[config.mk]
export PLATFORM = asap7
export DESIGN_NAME = eth_rx_frame_parser
export DESIGN_NICKNAME = d
export VERILOG_FILES = /design/src/rtl/eth_rx_frame_parser.sv
export SDC_FILE = /design/constraint.sdc
export NUM_CORES = 1
export LEC_CHECK = 0
export BUFFER_PORTS_ARGS = -buffer_cell BUFx3_ASAP7_75t_R
export CORE_MARGIN = 1.5
export CORE_UTILIZATION = 43
export CORNER = BC
export CTS_CLUSTER_SIZE = 24
export DETAILED_ROUTE_END_ITERATION = 12
export HOLD_SLACK_MARGIN = 3.0
export PLACE_DENSITY = 0.65
export SYNTH_ARGS = -nofsm -noshare
export SYNTH_HDL_FRONTEND = slang
export SYNTH_SLANG_ARGS = --single-unit
[constraint.sdc]
# times in ps, capacitances in fF
create_clock -name clk -period 530 [get_ports clk]
set_clock_uncertainty 20 [all_clocks]
set_input_delay 106 -clock clk [delete_from_list [all_inputs] [get_ports clk]]
set_output_delay 106 -clock clk [all_outputs]
set_load 10 [all_outputs]
[src/rtl/eth_rx_frame_parser.sv]
`default_nettype none
// ============================================================================
// eth_rx_frame_parser : parses the 16-byte RAMP header and heads the RX pipe
//   with rx_start/rx_data/rx_end messages; optional dst filter ETH_RX_MAC_FILTER_EN
// Revision: 1.0
// ============================================================================

package eth_rx_pipe_pkg;
  localparam logic [7:0] MACPID        = 8'hFE;
  localparam logic [7:0] rstPacketType = 8'h01;

  typedef enum logic [1:0] {
    rx_none  = 2'd0,
    rx_start = 2'd1,
    rx_data  = 2'd2,
    rx_end   = 2'd3
  } eth_rx_stype_e;

  typedef struct packed {
    logic [7:0]  ptype;
    logic [15:0] seqnum;
    logic [7:0]  pid;
  } eth_rx_hdr_t;

  typedef struct packed {
    eth_rx_stype_e stype;
    eth_rx_hdr_t   header;
    logic [31:0]   data;
  } eth_rx_pipe_data_type;
endpackage

module eth_rx_frame_parser
  import eth_rx_pipe_pkg::*;
#(
  parameter int MAX_PAYLOAD = 1500
) (
  input  logic                 clk,
  input  logic                 reset,
  input  logic                 rx_valid,
  input  logic [7:0]           rx_byte,
  input  logic                 rx_sof,
  input  logic                 rx_eof,
  input  logic                 rx_crc_err,
  input  logic [47:0]          mac_addr,
  input  logic                 mac_init,
  output eth_rx_pipe_data_type rx_pipe_out,
  output logic [15:0]          drop_count
);

  localparam logic [1:0]  st_idle    = 2'd0;
  localparam logic [1:0]  st_hdr     = 2'd1;
  localparam logic [1:0]  st_payload = 2'd2;
  localparam logic [1:0]  st_drain   = 2'd3;
  localparam logic [10:0] CNT_SAT    = 11'h7FF;
  localparam logic [10:0] MAX_CNT    = 11'(MAX_PAYLOAD);

  logic [1:0]           state_q, state_d;
  logic [10:0]          byte_cnt_q, byte_cnt_d;
  logic [47:0]          dst_q, dst_d;
  logic [7:0]           ptype_q, ptype_d;
  logic [15:0]          seqnum_q, seqnum_d;
  logic [31:0]          word_q, word_d;
  logic                 len_err_q, len_err_d;
  logic                 end_pend_q, end_pend_d;
  logic [31:0]          end_data_q, end_data_d;
  eth_rx_pipe_data_type out_q, out_d;
  logic [15:0]          drop_q, drop_d;
  logic [1:0]           drop_inc;
  logic [16:0]          drop_sum;
  logic [10:0]          cnt_inc;
  logic [31:0]          word_ins;
  logic                 filter_pass;

  assign cnt_inc  = (byte_cnt_q == CNT_SAT) ? CNT_SAT : byte_cnt_q + 11'd1;
  // Payload lane 0 lands in the top byte: big-endian word packing.
  assign word_ins = word_q | ({24'd0, rx_byte} << {~byte_cnt_q[1:0], 3'b000});

`ifdef ETH_RX_MAC_FILTER_EN
  assign filter_pass = (dst_q == mac_addr) || (dst_q == 48'hFFFF_FFFF_FFFF) ||
                       (!mac_init && (rx_byte == MACPID) && (ptype_q == rstPacketType));
`else
  logic unused_cfg;
  assign filter_pass = 1'b1;
  assign unused_cfg  = ^{mac_addr, mac_init, dst_q};
`endif

  always_comb begin
    state_d    = state_q;
    byte_cnt_d = byte_cnt_q;
    dst_d      = dst_q;
    ptype_d    = ptype_q;
    seqnum_d   = seqnum_q;
    word_d     = word_q;
    len_err_d  = len_err_q;
    end_pend_d = 1'b0;
    end_data_d = end_data_q;
    drop_inc   = 2'd0;
    out_d      = '0;

    if (end_pend_q) begin
      out_d.stype = rx_end;
      out_d.data  = end_data_q;
    end

    if (rx_valid) begin
      if (rx_sof) begin
        if (state_q == st_payload) begin
          out_d.stype = rx_end;
          out_d.data  = {5'd0, byte_cnt_q, 15'd0, 1'b1};
        end else if (state_q == st_hdr) begin
          drop_inc = 2'd1;
        end
        dst_d      = {40'd0, rx_byte};
        byte_cnt_d = 11'd1;
        word_d     = '0;
        len_err_d  = 1'b0;
        state_d    = st_hdr;
        if (rx_eof) begin
          drop_inc = drop_inc + 2'd1;
          state_d  = st_idle;
        end
      end else begin
        case (state_q)
          st_hdr: begin
            byte_cnt_d = byte_cnt_q + 11'd1;
            if (byte_cnt_q < 11'd6)   dst_d          = {dst_q[39:0], rx_byte};
            if (byte_cnt_q == 11'd12) ptype_d        = rx_byte;
            if (byte_cnt_q == 11'd13) seqnum_d[7:0]  = rx_byte;
            if (byte_cnt_q == 11'd14) seqnum_d[15:8] = rx_byte;
            if (byte_cnt_q == 11'd15) begin
              if (filter_pass) begin
                out_d.stype  = rx_start;
                out_d.header = '{ptype: ptype_q, seqnum: seqnum_q, pid: rx_byte};
                byte_cnt_d   = '0;
                word_d       = '0;
                state_d      = st_payload;
                if (rx_eof) begin
                  end_pend_d = 1'b1;
                  end_data_d = {31'd0, rx_crc_err};
                  state_d    = st_idle;
                end
              end else begin
                drop_inc = 2'd1;
                state_d  = rx_eof ? st_idle : st_drain;
              end
            end else if (rx_eof) begin
              drop_inc = 2'd1;
              state_d  = st_idle;
            end
          end
          st_payload: begin
            byte_cnt_d = cnt_inc;
            len_err_d  = len_err_q | (byte_cnt_q >= MAX_CNT);
            word_d     = word_ins;
            if (!len_err_d && ((byte_cnt_q[1:0] == 2'd3) || rx_eof)) begin
              out_d.stype = rx_data;
              out_d.data  = word_ins;
              word_d      = '0;
            end
            // rx_end waits one cycle so the flushed partial word goes first.
            if (rx_eof) begin
              end_pend_d = 1'b1;
              end_data_d = {5'd0, cnt_inc, 15'd0, rx_crc_err | len_err_d};
              state_d    = st_idle;
            end
          end
          st_drain: begin
            if (rx_eof) state_d = st_idle;
          end
          default: ;
        endcase
      end
    end

    drop_sum = {1'b0, drop_q} + {15'd0, drop_inc};
    drop_d   = drop_sum[16] ? 16'hFFFF : drop_sum[15:0];
  end

  always_ff @(posedge clk) begin
    if (reset) begin
      state_q    <= st_idle;
      byte_cnt_q <= '0;
      dst_q      <= '0;
      ptype_q    <= '0;
      seqnum_q   <= '0;
      word_q     <= '0;
      len_err_q  <= 1'b0;
      end_pend_q <= 1'b0;
      end_data_q <= '0;
      out_q      <= '0;
      drop_q     <= '0;
    end else begin
      state_q    <= state_d;
      byte_cnt_q <= byte_cnt_d;
      dst_q      <= dst_d;
      ptype_q    <= ptype_d;
      seqnum_q   <= seqnum_d;
      word_q     <= word_d;
      len_err_q  <= len_err_d;
      end_pend_q <= end_pend_d;
      end_data_q <= end_data_d;
      out_q      <= out_d;
      drop_q     <= drop_d;
    end
  end

  assign rx_pipe_out = out_q;
  assign drop_count  = drop_q;

endmodule
`default_nettype wire

# [After elaboration in Yosys (flattened, before gate mapping)]
# Index checks and enable logic that the tools add are counted.
# W data, S select, Z words.
[totals] word_cells=107 regBits=185
[classes] bitwise_logic=8 reduce_logical=18 mux=48 n_lt_le_gt_ge=1 n_eq_ne=13 n_shift=1 add_sub_neg=3
[op_table] cell="$mux W32" n=13
[op_table] cell="$pmux W32 S2" n=2
[op_table] cell="$mux W66" n=1
[op_table] cell="$eq A11 B4 Y1 const B" n=4
[op_table] cell="$mux W34" n=1
[op_table] cell="$mux W11" n=3
[op_table] cell="$or A32 B32 Y32" n=1
[op_table] cell="$shl A8 B5 Y32" n=1
[op_table] cell="$mux W2" n=15
[op_table] cell="$pmux W11 S2" n=1
[op_table] cell="$add A16 B2 Y17" n=1
[op_table] cell="$mux W16" n=1
[op_table] cell="$reduce_and A4 Y1" n=3
[op_table] cell="$add A11 B1 Y11 const B" n=1
[op_table] cell="$eq A11 B11 Y1 const B" n=1
[op_table] cell="$ge A11 B11 Y1 const B" n=1
[op_table] cell="$mux W1" n=8
[op_table] cell="$pmux W2 S2" n=2
[op_table] cell="$eq A2 B2 Y1 const B" n=3
[op_table] cell="$reduce_and A2 Y1" n=3
[op_table] cell="$reduce_and A6 Y1" n=1
[op_table] cell="$reduce_bool A3 Y1" n=2
[op_table] cell="$reduce_or A5 Y1" n=1
[op_table] cell="$ne A2 B2 Y1 const B" n=2
[op_table] cell="15 further kinds" n=20

# [Logic depth before layout (Yosys ltp)]
# Gate-level depths: netlist of the first run.
[depth] word_depth=11 depth_mapped=14 ltp_nobuf=11

# [Least setup slack after synthesis of the first run]
# OpenSTA, ideal clock, no wires.
[synth_path] path_kind="input port to flip-flop" start="in rx_sof" end="reg drop_q[9], in the netlist drop_count[9]" n_path_buf=2 cell_stages=13 t_required_ps=494.7 setup_ps=15.3 path_slack_ps=102.4 arrival_ps=392.3 path_cell_list="BUFx2 > INVx1 > NAND2x1 > OR3x1 > AO21x1 > FAx1 > INVx1 > OR5x1 > OR3x1 > NOR3x1 > BUFx2 > OR4x1 > AND3x1"
[synth_via] elab_chain_len=4
[synth_lines] element="start, declared" line_no="41" rtl="input logic rx_sof,"
[synth_lines] element="$mux W2" line_no="106" rtl="if (rx_sof) begin"
[synth_lines] element="$mux W2" line_no="105" rtl="if (rx_valid) begin"
[synth_lines] element="$add A16 B2 Y17" line_no="175" rtl="drop_sum = {1'b0, drop_q} + {15'd0, drop_inc};"
[synth_lines] element="$mux W16" line_no="176" rtl="drop_d = drop_sum[16] ? 16'hFFFF : drop_sum[15:0];"
[synth_lines] element="end signal, assigned" line_no="203" rtl="drop_q <= drop_d;"
[synth_lines] element="end, declared" line_no="67" rtl="logic [15:0] drop_q, drop_d;"
# No other way between the ends.
# A chain may end at the register's enable or synchronous reset.

# [Worst setup path after layout of the first run]
[layout_path] start="reg byte_cnt_q[10]" end="reg drop_q[13], in the netlist drop_count[13]"
[layout_via] elab_chain_len=7
[layout_lines] element="start, declared" line_no="58" rtl="logic [10:0] byte_cnt_q, byte_cnt_d;"
[layout_lines] element="start signal, assigned" line_no="194" rtl="byte_cnt_q <= byte_cnt_d;"
[layout_lines] element="$eq A11 B4 Y1" line_no="130" rtl="if (byte_cnt_q == 11'd15) begin"
[layout_lines] element="$mux W2" line_no="130"
[layout_lines] element="$mux W2" line_no="123" rtl="case (state_q)"
[layout_lines] element="$mux W2" line_no="106"
[layout_lines] element="$mux W2" line_no="105"
[layout_lines] element="$add A16 B2 Y17" line_no="175"
[layout_lines] element="$mux W16" line_no="176"
# No other way between the ends.

==> impl_metrics.toml, run 1 <==
[power]
p_seq_frac = 0.472
power_density_nw_per_um2 = 8140
p_leak_nw = 80.3
power_frac_clock = 0.483
p_int_mw = 0.753
power_frac_comb = 0.044
vdd_drop_max_v = 0.00335
switchingPower_mw = 0.249
p_sw_frac = 0.248

[clocking]
cts_tree = "built"
clk_latency_ps = 65
h-tree-depth = 4
clock_path_buffers = 2
cts_hold_buffers = 0
cts_made_buffers = 17
clk_pin_slew_ps = 14
clockRootBuffer = "BUFx4"
cts_resized = 0
cts_sinks = 165
postCtsSetupBuffers = 0

[routing]
routedWlPerCell_um = 2.08
dr.pass1.iters = 4
vias_per_cell = 6.89
m3_length_um = 996
ant_nets = 0
drt_iter0_drc = 216
wl_um = 2120
drt-m2-wl_um = 899
maxUsedRoutingLayer = "M5"
drc = 0
wl_m4_um = 161
vias = 7043

[synthesis]
yosys-top-cells-area = "DFFHQNx1 (44%), AO21x1 (5.6%), INVx1 (5.2%)"
yosysSeqAreaShare = 0.443
synth_cell_types = 32
yosysTopAreaCell = "DFFHQNx1"
ys_top_cells_by_count = "DFFHQNx1 (165), INVx1 (130), AO21x1 (70), BUFx2 (60), AND2x2 (54)"
async_flop_share = 0
avgSynthCellArea_um2 = 0.129
synth_cells = 840
synth_most_common_cell = "DFFHQNx1"
postSynthNetCount = 904
synth_flop_cell = "DFFHQNx1"
yosysWarnings = 1
synth_seq_cells = 165
synth_top_cell_area_share = 0.443
syn_area_um2 = 109

[floorplan]
die-area_um2 = 357
fp.dieH_um = 18.9
die_x_um = 18.9
io_pins = 145
num_rows = 58
core_um2 = 249
start_util = 0.437

[layout]
finalCoreUtilization = 0.495
insertedDiodeCount = 0
drive_gt1_frac = 0.338
seqCellArea_um2 = 48.1
fillers = 1282
area_delta_synth_final_pct = 13.3
multi_input_area_um2 = 49.8
final_cell_count_no_fill = 1022
nets = 957

[timing]
hold_ws_ps = 15.5
setup_viol = 0
max_freq_ghz = 2.47
relSlewSlack = 0.357
setup_ws_ps = 125
rsz0062_at_grt = "false"
final_hold_viol_count = 0
tightest_slew_ps = 206
tns_ps = 0
period_share = 0.763
slew_violations = 0
timing.final.crit_period_ps = 405

[worst_setup_path]
r2r-end = "drop_count[13]"
crit_end = "drop_count[13]"
end_kind = "register"
crit_chain = "AND4x1, AND4x1, OR3x1, AO21x1, FAx1, INVx1, OR5x1, OR3x1, NOR3x1, OR5x1, OA211x2"
cp.arrival_ps = 439
max_stage_delay_ps = 60
r2r_slack_ps = 125
critPathLaunch = "byte_cnt_q[10]"
r2r-start = "byte_cnt_q[10]"
path_class = "reg2reg"
start_kind = "register"
worstPathRequired_ps = 565
cp_max_fo = 11
slowest_stage = "DFFHQNx1"
r2r_cells = 11

[global_route]
grt_usage = 0.0711
grt-ovfl-total = 0
grt_start_max_net_pins = 58
grt_pass1_wl_um = 3340
grt_pass1_vias = 6503

[hold_path]
hp-class = "reg2reg"
worstHoldPathCells = 1

[place]
port_buffers = 95
place.gp.congestion = 0.535
pre_cts_ws_ps = 83.4
dpl.hpwl_um = 1440
dp.cells = 990

[outcome]
status = "complete, no violations"

[job]
max_cap_violations = 0
-- power groups by stage --
stage          Clock, mW  Combinational (mW)  Sequential (mW)
3_5_place_dp           0              0.0446            0.489
4_1_cts            0.488              0.0447            0.473
3_3_place_gp           0              0.0445            0.489
2_1_floorplan          0              0.0394            0.488
5_1_grt            0.502              0.0465            0.472
6_report           0.484              0.0445            0.473
-- stage by stage --
| stage | instance area, um2 | power [mW] |
|---|---|---|
| 2_1_floorplan | 109 | 0.527 |
| 3_3_place_gp | 116 | 0.533 |
| 3_5_place_dp | 116 | 0.533 |
| 4_1_cts | 123 | 1.01 |
| 5_1_grt | 123 | 1.02 |
| 6_report | 123 | 1.00 |
-- final cells by class --
type	instances	area share
Multi-Input combinational cell	480	0.405
Clock buffer	21	0.0373
Clock inverter	11	0.0229
Timing Repair Buffer	99	0.0704
Sequential cell	165	0.391
Tap cell	116	0.0275
Inverter	130	0.0462
-- sequential cells by signal, indices dropped and copies added, names as in the netlist --
| register | cells |
|---|---|
| byte_cnt_q | 11 |
| len_err_q | 1 |
| ptype_q | 8 |
| end_pend_q | 1 |
| seqnum_q | 16 |
| rx_pipe_out | 66 |
| state_q | 2 |
| word_q | 32 |
| end_data_q | 12 |
| drop_count | 16 |
-- placed cells by master (no fill, tap or decap), types with 30 or more instances in the layout --
cell and instances:
OA211x2 38, BUFx3 99, NOR2x1 45, AND3x1 32, AO21x1 70, OA21x2 43
OR3x1 30, DFFHQNx1 165, INVx1 130, NAND2x1 48, AND2x2 54
-- how the worst min path moves through the flow --
stage,startpoint,end
after floorplan,seqnum_q[0],rx_pipe_out[40]
after global placement,seqnum_q[15],rx_pipe_out[55]
after detailed placement,seqnum_q[7],rx_pipe_out[47]
after CTS,ptype_q[7],rx_pipe_out[63]
after global routing,seqnum_q[11],rx_pipe_out[51]
final,seqnum_q[10],rx_pipe_out[50]
-- critical path, delay by kind of cell, from the launching register on --
kind,cells,cell delay (ps)
simple gates,7,226
flops,1,60
compound gates,2,39
fa+ha+maj,1,26
buf+inv,1,21
-- metal layers --
metal	vias up	GRT usage
M1	2895	-
M2	3735	0.172
M3	350	0.136
M4	63	0.0200
M5	0	0.0196
M6	0	0
M7	-	0
-- kinds of logic after synthesis --
kind of cell,count (synthesis),share of synthesized area
flops,165,0.443
fa+ha+maj,1,0.00188
simple gates,248,0.208
compound gates,217,0.228
xor+xnor,14,0.0207
buf+inv,195,0.0988
Note: power is estimated with default switching activity, not from simulation.
==> run 2: changes to the inputs <==
clock period = 390 ps   (was 530 ps; I/O delays follow)
==> impl_metrics.toml, run 2 (synthesis gave the netlist of run 1 again) <==
[outcome]
status = "complete, no violations"

[routing]
dr.pass1.iters = 4
drt_iter0_drc = 165
drc = 0
wl_m4_um = 160
ant_nets = 0
drt-m2-wl_um = 871
m3_length_um = 1030
vias = 7136
vias_per_cell = 6.86
wl_um = 2130
routedWlPerCell_um = 2.05

[floorplan]
fp.dieH_um = 18.9
start_util = 0.437
num_rows = 58
io_pins = 145
die_x_um = 18.9
die-area_um2 = 357
core_um2 = 249

[hold_path]
worstHoldStart = "seqnum_q[7]"
hp-class = "reg2reg"

[worst_setup_path]
path_class = "reg2reg"
r2r-start = "byte_cnt_q[3]"
max_stage_delay_ps = 57
end_kind = "register"
cpMostUsedCell = "OR3x1"
critPathLaunch = "byte_cnt_q[3]"
start_kind = "register"
worstPathRequired_ps = 424
crit_chain = "NOR2x1, AND4x1, OR3x1, AO21x1, FAx1, INVx1, OR5x1, OR3x1, NOR3x1, BUFx3, OA21x2"
critPathTopFamily = "simple AND/OR/NAND/NOR gates"
cp_max_fo = 9
slowest_stage = "DFFHQNx1"
crit_buf_inv = 2
cp.arrival_ps = 375

[place]
dp.cells = 1008
dpl.hpwl_um = 1480
port_buffers = 95
place.gp.congestion = 0.533

[layout]
area_delta_synth_final_pct = 13.5
final_cell_count_no_fill = 1040
drive_gt1_frac = 0.352
largest_reg_flops = 66
insertedDiodeCount = 0
layout_common_cells = "DFFHQNx1 (165), INVx1 (129), BUFx3 (117)"
nets = 975
final_common_cell = "DFFHQNx1"

[clocking]
cts_resized = 0
cts_made_buffers = 17
clk_latency_ps = 63
postCtsSetupBuffers = 0
clock_path_buffers = 2
h-tree-depth = 4
cts_hold_buffers = 0
clk_pin_slew_ps = 15
cts_tree = "built"
clockRootBuffer = "BUFx4"
cts_sinks = 165

[global_route]
grt_usage = 0.0711
grt_pass1_vias = 6567
grt_pass1_wl_um = 3340
grt_start_max_net_pins = 58
grt-ovfl-total = 0

[timing]
timing.final.crit_period_ps = 341
relSlewSlack = 0.550
final_hold_viol_count = 0
period_share = 0.874
rsz0062_at_grt = "false"
tightest_slew_ps = 144
slew_violations = 0
tns_ps = 0
setup_viol = 0
max_freq_ghz = 2.93

[job]
max_cap_violations = 0

[power]
finalPower_mw = 1.28
p_leak_nw = 81.8
power_density_nw_per_um2 = 10400
vdd_drop_max_v = 0.00420
==> run 2: cell types whose count changed in the layout (fill, tap and decap cells not counted) <==
cell and delta:
BUFx24 -2, BUFx3 +18, BUFx4f +1, CKINVDCx5p33 +4, CKINVDCx6p67 -5, CKINVDCx8 -1, INVx1 -1, INVx2 +1
INVx3 +2, INVx5 +2, INVx6 -2, INVx8 +1
==> run 2: metrics by stage <==
step	hold slack [ps]	setup slack (ps)	area (um2)	utilization
3_5_place_dp	18.4	12.8	117	0.471
3_3_place_gp	18.2	15.4	117	0.471
5_1_grt	16.8	38.3	123	0.496
6_report	15.2	49.0	123	0.496
2_1_floorplan	17.4	2.61	109	-
4_1_cts	15.7	52.8	123	0.496
==> run 2: worst register-to-register path: stages, from the launching register on <==
cell	delay, ps
DFFHQNx1	57
NOR2x1	19
AND4x1	19
OR3x1	23
AO21x1	21
FAx1	28
INVx1	21
OR5x1	34
OR3x1	30
NOR3x1	17
BUFx3	22
OA21x2	20
==> run 2: per-layer routing <==
| layer | track usage | up-vias | part of all wire |
|---|---|---|---|
| M7 | 0 | - | 0 |
| M6 | 0 | 0 | 0 |
| M5 | 0.0220 | 0 | 0.033 |
| M4 | 0.0186 | 67 | 0.075 |
| M3 | 0.144 | 348 | 0.48 |
| M2 | 0.161 | 3790 | 0.41 |
| M1 | - | 2931 | - |
==> run 2: power by group <==
part	switching [mW]	leakage [nW]	total [mW]	internal, mW
Clock	0.280	4.66	0.576	0.297
Sequential	0.00140	27.2	0.642	0.640
Combinational	0.0419	49.9	0.0628	0.0208
Total	0.323	81.8	1.28	0.958
==> run 2: area by class of cell <==
type / instances / area (um2)
clock buffers: 20 / 3.83
clock inverters: 12 / 2.29
fillers: 1328 / 125
inverters: 130 / 5.70
multi-input cells: 480 / 49.8
flip-flops and latches: 165 / 48.1
well taps: 116 / 3.38
repair buffers: 117 / 10.2
==> run 2: final timing paths <==
path                            slack [ps]  cells after the start               to
worst max-delay path                    49                     11    drop_count[3]
worst min-delay path                    15                      1  rx_pipe_out[47]
worst min register to register          15                      1  rx_pipe_out[47]
worst max register to register          49                     11    drop_count[3]
==> run 3: changes to the inputs <==
CORE_UTILIZATION = 40   (was 43)
PLACE_DENSITY = not set   (was 0.65)
==> impl_metrics.toml, run 3 (synthesis gave the netlist of run 1 again) <==
[outcome]
status = "complete, no violations"

[routing]
routedWlPerCell_um = 2.11
wl_m4_um = 144
vias_per_cell = 6.96
ant_nets = 0
drt-m2-wl_um = 953
m3_length_um = 1030
vias = 7264
drc = 0
wl_um = 2200
drt_iter0_drc = 166
dr.pass1.iters = 4

[worst_setup_path]
slowest_stage = "DFFHQNx1"
r2r-start = "state_q[1]"
cpMostUsedCell = "OR3x1"
max_stage_delay_ps = 40
start_kind = "register"
critPathTopFamily = "simple AND/OR/NAND/NOR gates"
path_class = "reg2reg"
critPathLaunch = "state_q[1]"
crit_buf_inv = 2
end_kind = "register"
cp.arrival_ps = 377
r2r_cells = 11
crit_chain = "INVx1, OR3x1, OR3x1, AO21x1, FAx1, INVx1, OR5x1, OR3x1, NOR3x1, OR5x1, OA211x2"
cp_max_fo = 7
r2r_slack_ps = 47
worstPathRequired_ps = 425
r2r-end = "drop_count[13]"

[hold_path]
hp-class = "reg2reg"
worstHoldPathCells = 1
worstHoldStart = "ptype_q[5]"
whs_endpoint = "rx_pipe_out[61]"

[power]
p_leak_nw = 82.1
power_density_nw_per_um2 = 10600
vdd_drop_max_v = 0.00362

[timing]
final_hold_viol_count = 0
slew_violations = 0
period_share = 0.878
tightest_slew_ps = 144
setup_ws_ps = 47.4
setup_viol = 0
relSlewSlack = 0.550
rsz0062_at_grt = "false"
tns_ps = 0
timing.final.crit_period_ps = 343
max_freq_ghz = 2.92

[layout]
multi_input_area_um2 = 49.8
drive_gt1_frac = 0.352
area_delta_synth_final_pct = 13.9
largest_reg_flops = 66
fillers = 1346
insertedDiodeCount = 0
final_common_cell = "DFFHQNx1"
nets = 975
seqCellArea_um2 = 48.1
layout_common_cells = "DFFHQNx1 (165), INVx1 (129), BUFx3 (117)"

[floorplan]
num_rows = 60
fp.dieH_um = 19.5
start_util = 0.408
die_x_um = 19.5
core_um2 = 266
io_pins = 145
die-area_um2 = 379

[global_route]
grt-ovfl-total = 0
grt_start_max_net_pins = 58
grt_pass1_wl_um = 3430
grt_usage = 0.0693
grt_pass1_vias = 6508

[clocking]
cts_hold_buffers = 0
cts_tree = "built"
cts_resized = 0
clk_latency_ps = 63
cts_sinks = 165
clock_path_buffers = 2
clk_pin_slew_ps = 15
postCtsSetupBuffers = 0
clockRootBuffer = "BUFx4"
cts_made_buffers = 17
h-tree-depth = 4

[place]
pre_cts_ws_ps = 9.58
port_buffers = 95
place.gp.congestion = 0.543
dpl.hpwl_um = 1500

[job]
max_cap_violations = 0
run 3: per-layer routing:
metal | vias to the layer above | GRT usage
M6 | 0 | 0
M7 | - | 0
M3 | 361 | 0.133
M1 | 2931 | -
M4 | 67 | 0.0164
M5 | 2 | 0.0212
M2 | 3903 | 0.168
run 3: report_power, final:
part           leakage [nW]  total (mW)  switching [mW]  internal (mW)
Sequential             27.2       0.641         0.00149          0.640
Clock                  4.98       0.603           0.307          0.296
Combinational          49.9      0.0631          0.0423         0.0208
run 3: how the worst max path moves through the flow:
stage	cells past startpoint	endpoint
6_report	11	drop_count[13]
2_1_floorplan	13	drop_count[9]
3_5_place_dp	12	drop_count[13]
4_1_cts	11	drop_count[13]
5_1_grt	11	drop_count[4]
3_3_place_gp	12	drop_count[3]
run 3: through the flow:
stage / utilization / hold slack (ps) / instances / cell area [um2] / power (mW)
6_report: 0.465 / 14.2 / 1044 / 124 / 1.31
5_1_grt: 0.465 / 16.6 / 1044 / 124 / 1.33
4_1_cts: 0.465 / 15.4 / 1044 / 124 / 1.31
3_5_place_dp: 0.441 / 18.4 / 1012 / 117 / 0.727
3_3_place_gp: 0.441 / 18.3 / 1012 / 117 / 0.726
2_1_floorplan: - / 17.4 / 840 / 109 / 0.716
run 3: area by class of cell:
class,instances,share of cell area
well taps,120,0.0283
flip-flops and latches,165,0.389
inverters,130,0.0461
repair buffers,117,0.0827
multi-input cells,480,0.402
clock inverters,14,0.0227
clock buffers,18,0.0291
